===== src/rtl/adder_rca_core.sv =====
`default_nettype none
// ============================================================================
// Module      : adder_rca_core
// Description : Clocked ripple-carry adder. Registers {carry_out, sum} of
//               x + y + carry_in over w-bit operands. Subtraction is done by
//               the parent presenting ~y with carry_in = 1.
//               Optional macro ADDER_RCA_OVERFLOW_EN adds a registered
//               signed-overflow output (c[w] ^ c[w-1]).
// Revision    : 1.0 - initial release
// ============================================================================
module adder_rca_core #(
    parameter int w = 9
) (
    input  logic         clk,
    input  logic         rst,
    input  logic [w-1:0] x,
    input  logic [w-1:0] y,
    input  logic         carry_in,
    output logic [w-1:0] sum,
    output logic         carry_out
`ifdef ADDER_RCA_OVERFLOW_EN
    ,
    output logic         overflow
`endif
);

    // Carry chain: w_c[0] is carry_in, w_c[i+1] is the carry out of stage i.
    logic [w:0]   w_c;
    logic [w-1:0] w_s;

    assign w_c[0] = carry_in;

    // One full adder per bit; carry ripples strictly from stage i to i+1.
    generate
        for (genvar i = 0; i < w; i++) begin : g_stage
            assign w_s[i]   = x[i] ^ y[i] ^ w_c[i];
            assign w_c[i+1] = (x[i] & y[i]) | (w_c[i] & (x[i] ^ y[i]));
        end
    endgenerate

    logic [w-1:0] sum_d;
    logic [w-1:0] sum_q;
    logic         carry_out_d;
    logic         carry_out_q;

    // Next-state values for the result register, taken straight off the chain.
    always_comb begin
        sum_d       = w_s;
        carry_out_d = w_c[w];
    end

    // Result register; reset wins over any operands sampled on the same edge.
    always_ff @(posedge clk) begin
        if (rst) begin
            sum_q       <= '0;
            carry_out_q <= 1'b0;
        end else begin
            sum_q       <= sum_d;
            carry_out_q <= carry_out_d;
        end
    end

    assign sum       = sum_q;
    assign carry_out = carry_out_q;

`ifdef ADDER_RCA_OVERFLOW_EN
    logic overflow_d;
    logic overflow_q;

    // Signed overflow: carry into the MSB differs from carry out of it.
    // For w = 1 the tap w_c[w-1] is carry_in itself.
    always_comb begin
        overflow_d = w_c[w] ^ w_c[w-1];
    end

    // Overflow register, aligned with the sum register.
    always_ff @(posedge clk) begin
        if (rst) begin
            overflow_q <= 1'b0;
        end else begin
            overflow_q <= overflow_d;
        end
    end

    assign overflow = overflow_q;
`endif

endmodule
`default_nettype wire


===== config.mk =====
export PLATFORM = asap7
export DESIGN_NAME = adder_rca_core
export DESIGN_NICKNAME = d
export VERILOG_FILES = /design/src/rtl/adder_rca_core.sv
export SDC_FILE = /design/constraint.sdc
export NUM_CORES = 1
export LEC_CHECK = 0
export ABC_AREA = 1
export BUFFER_PORTS_ARGS = -buffer_cell BUFx2_ASAP7_75t_R
export CAP_MARGIN = 10
export CORE_MARGIN = 1
export CORE_UTILIZATION = 40
export CORNER = TC
export CTS_CLUSTER_DIAMETER = 30
export CTS_CLUSTER_SIZE = 14
export DETAILED_ROUTE_END_ITERATION = 7
export PLACE_DENSITY = 0.75
export SETUP_SLACK_MARGIN = 10.0
export SLEW_MARGIN = 10
export SYNTH_ARGS = -nofsm -noshare
export SYNTH_HDL_FRONTEND = slang
export SYNTH_SLANG_ARGS = --single-unit
export TNS_END_PERCENT = 5

===== constraint.sdc =====
# times in ps, capacitances in fF
create_clock -name clk -period 460 [get_ports clk]
set_input_delay 92 -clock clk [delete_from_list [all_inputs] [get_ports clk]]
set_output_delay 92 -clock clk [all_outputs]
set_load 2 [all_outputs]

==> impl_results.md <==
* F_max at 2.096 GHz
* Post-synth net total at 78
* Minimum clock period at 477.2 ps
* Syn-to-layout area delta at 49.80%
* Asr flop ratio synth at 0%
* Die H at 6.260 um
* Worst Path Max Fanout at 1
* Crit-path slowest cell: FAx1
* # setup viols final at 1
* Final Max Slew Viols at 0
* Max VDD drop at 2.008 mV
* Worst setup path end: sum[8]
* Max-cap violations at 0
* Root Driver: BUFx2
* CTS tree: done
* Syn avg cell area at 0.1513 sq um
* Synthesized-area fraction occupied by adder cells at 25.30%
* M2 WL at 22 um
* Vias in the first global route at 533
* YS warnings at 1
* Synth area leader: DFFHQNx1
* Placed Cells at 109
* Post-Syn Instances at 48
* Top FF cell, synth: DFFHQNx1
* Hold Crit Class: in -> reg
* Full die area at 39.19 sq um
* Std-Cell Core Area at 17.06 sq um
* Worst setup path startpoint: x[0]
* Worst path depth at 19
* Top-count cell post-synth: INVx1
* Largest family of logic cells by synthesized area: adder cells
* Crit Path Class: in -> reg
* Synth top area cells: DFFHQNx1, FAx1, NOR2x2
* Worst-path clk slew at 20 ps
* Hold Fails Final Rpt at 0
* WP data arrival at 503 ps
* Slew HR at 66.79%
* Unrepaired setup endpoints after global routing: true
* # rows at 15
* DR pass1 iterations at 2
* Post-synthesis xor/xnor area fraction at 0%
* Pwr dens at 7095 nW/um^2
* Pwr Total at 0.07717 mW
* Fill cell count at 94
* Synth top area share at 40.16%
* Die Width at 6.260 um
* Synth Cell Area at 7.261 sq um
* DRC viols at 0
* M4 Wirelength at 16 um
* Cell family with most CP delay: adder cells
* Yosys cell types at 5
* CTS buffer count at 3
* Crit-path cells: BUFx12f > FAx1 > INVx1 > FAx1 > INVx1 > FAx1 > INVx1 > FAx1 > INVx1 > FAx1 > INVx1 > FAx1 > INVx1 > FAx1 > INVx1 > FAx1 > INVx1 > FAx1 > NOR2x2
* DPL Wire Length at 102.3 um
* Routed vias at 449
* CP endpoint kind: register
* Fraction of the mapped netlist area in compound gates at 0%
* Clock Path Buffers at 2
* Pleak at 7.525 nW
* Commonest cells in the netlist: INVx1, DFFHQNx1, NOR2x2, FAx1, BUFx12f
* Design Area, Final at 10.88 sq um
* CTS resizes at 9
* Worst slew pin tran at 106.3 ps
* # diodes at 0
* Cts hold-fix bufs at 0
* Fin worst setup slack at -17.16 ps
* Worst EP required at 486 ps
* Setup Slack @ Placement at -76.56 ps
* Routed length per placed instance at 0.9646 um
* Worst hold path cell count at 3
* Share of layout cells above drive strength 1 at 55.42%
* Gr usage total at 4.297%
* CP bufs+invs at 9
* Clock sinks at 10
* Final Cycle Share at 103.7%
* Element type at the critical path start: input port
* # nets final at 114
* Total gr overflow at 0
* Sequential-to-total area share from yosys stat at 40.16%
* Detail Route Antenna Nets at 0
* Post-Layout Cell Count at 113
* Iteration-0 DRC Markers at 1
* Crit path largest cell delay at 68 ps
* H-tree depth at 1
* Wire length on M3 at 51 um
* Initial Util at 42.56%
* Top-Level Pins at 31
* Simple-gate share of the synthesized area at 20.08%
* Setup Buffers After CTS at 0
* First-pass GRT wire length at 191 um
* Final WL at 109 um
* Via density at 3.973
* Highest metal used: M5
* GPL Wtd Cong at 0.4738
* Placed cell areas at 10.24 sq um
* Pin count of the biggest net entering global routing at 11
* Status: finished, violations left
* I/O Buffers at 30
* Violated checks: negative setup slack
* Flops & latches, synth at 10
* Most used cell along the critical path: FAx1
[layout by cell type, fill, tap and decap left out]
| cell type | count |
|---|---|
| BUFx2 | 30 |
| INVx1 | 18 |
| NOR2x2 | 10 |
| DFFHQNx1 | 10 |
| FAx1 | 9 |
| BUFx4f | 2 |
| BUFx3 | 2 |
| BUFx6f | 1 |
| BUFx12f | 1 |
[per-layer routing]
metal  global-route usage, %  up-vias
M7                         0        -
M6                         0        0
M5                     4.513        0
M4                     2.897       24
M3                     7.638       36
M2                     6.597      213
M1                         -      176
[cells by family (layout without fill, tap and decap cells)]
group | count (synthesis) | count (layout)
buffers and inverters | 19 | 54
flip-flops | 10 | 10
AND/OR/NAND/NOR | 10 | 10
adder cells (fa/ha/maj) | 9 | 9
[state kept, by name (all words and copies together), names as in the netlist]
register and cells:
sum 9, carry_out 1
[through the flow]
step	hold WS, ps	utilization, %	TNS, ps
floorplan	107.1	-	-36.67
global placement	133.6	60.00	-129.7
detailed placement	134.0	60.00	-135.7
CTS	87.77	63.76	-22.90
global route	88.52	63.76	-46.90
finish	88.22	63.76	-17.16
[tightest hold or removal path, delay by kind of cell]
| kind | cells | cell delay (ps) |
|---|---|---|
| adder cells (fa/ha/maj) | 1 | 23 |
| AND/OR/NAND/NOR | 1 | 13 |
| buffers and inverters | 1 | 13 |
[area by class of cell]
cell class	instances	area, sq um	share of cell area [%]
Multi-Input combinational cell	19	3.295	30.29
Sequential cell	10	2.916	26.81
Timing Repair Buffer	32	2.668	24.53
Tap cell	30	0.8748	8.043
Inverter	18	0.7873	7.239
Clock buffer	4	0.3353	3.083
[power breakdown]
part | switching [mW] | internal (mW)
Sequential | 0.000829 | 0.0301
Combinational | 0.0133 | 0.0130
Clock | 0.00936 | 0.0106
[worst min path at each step]
| stage | start | endpoint | slack, ps |
|---|---|---|---|
| 6_report | y[0] | sum[0] | 88 |
| 5_1_grt | y[8] | sum[8] | 89 |
| 4_1_cts | y[0] | sum[0] | 88 |
| 3_5_place_dp | y[8] | sum[8] | 134 |
| 3_3_place_gp | y[8] | sum[8] | 134 |
| 2_1_floorplan | rst | carry_out | 107 |
(Power assumes the default switching activity.)
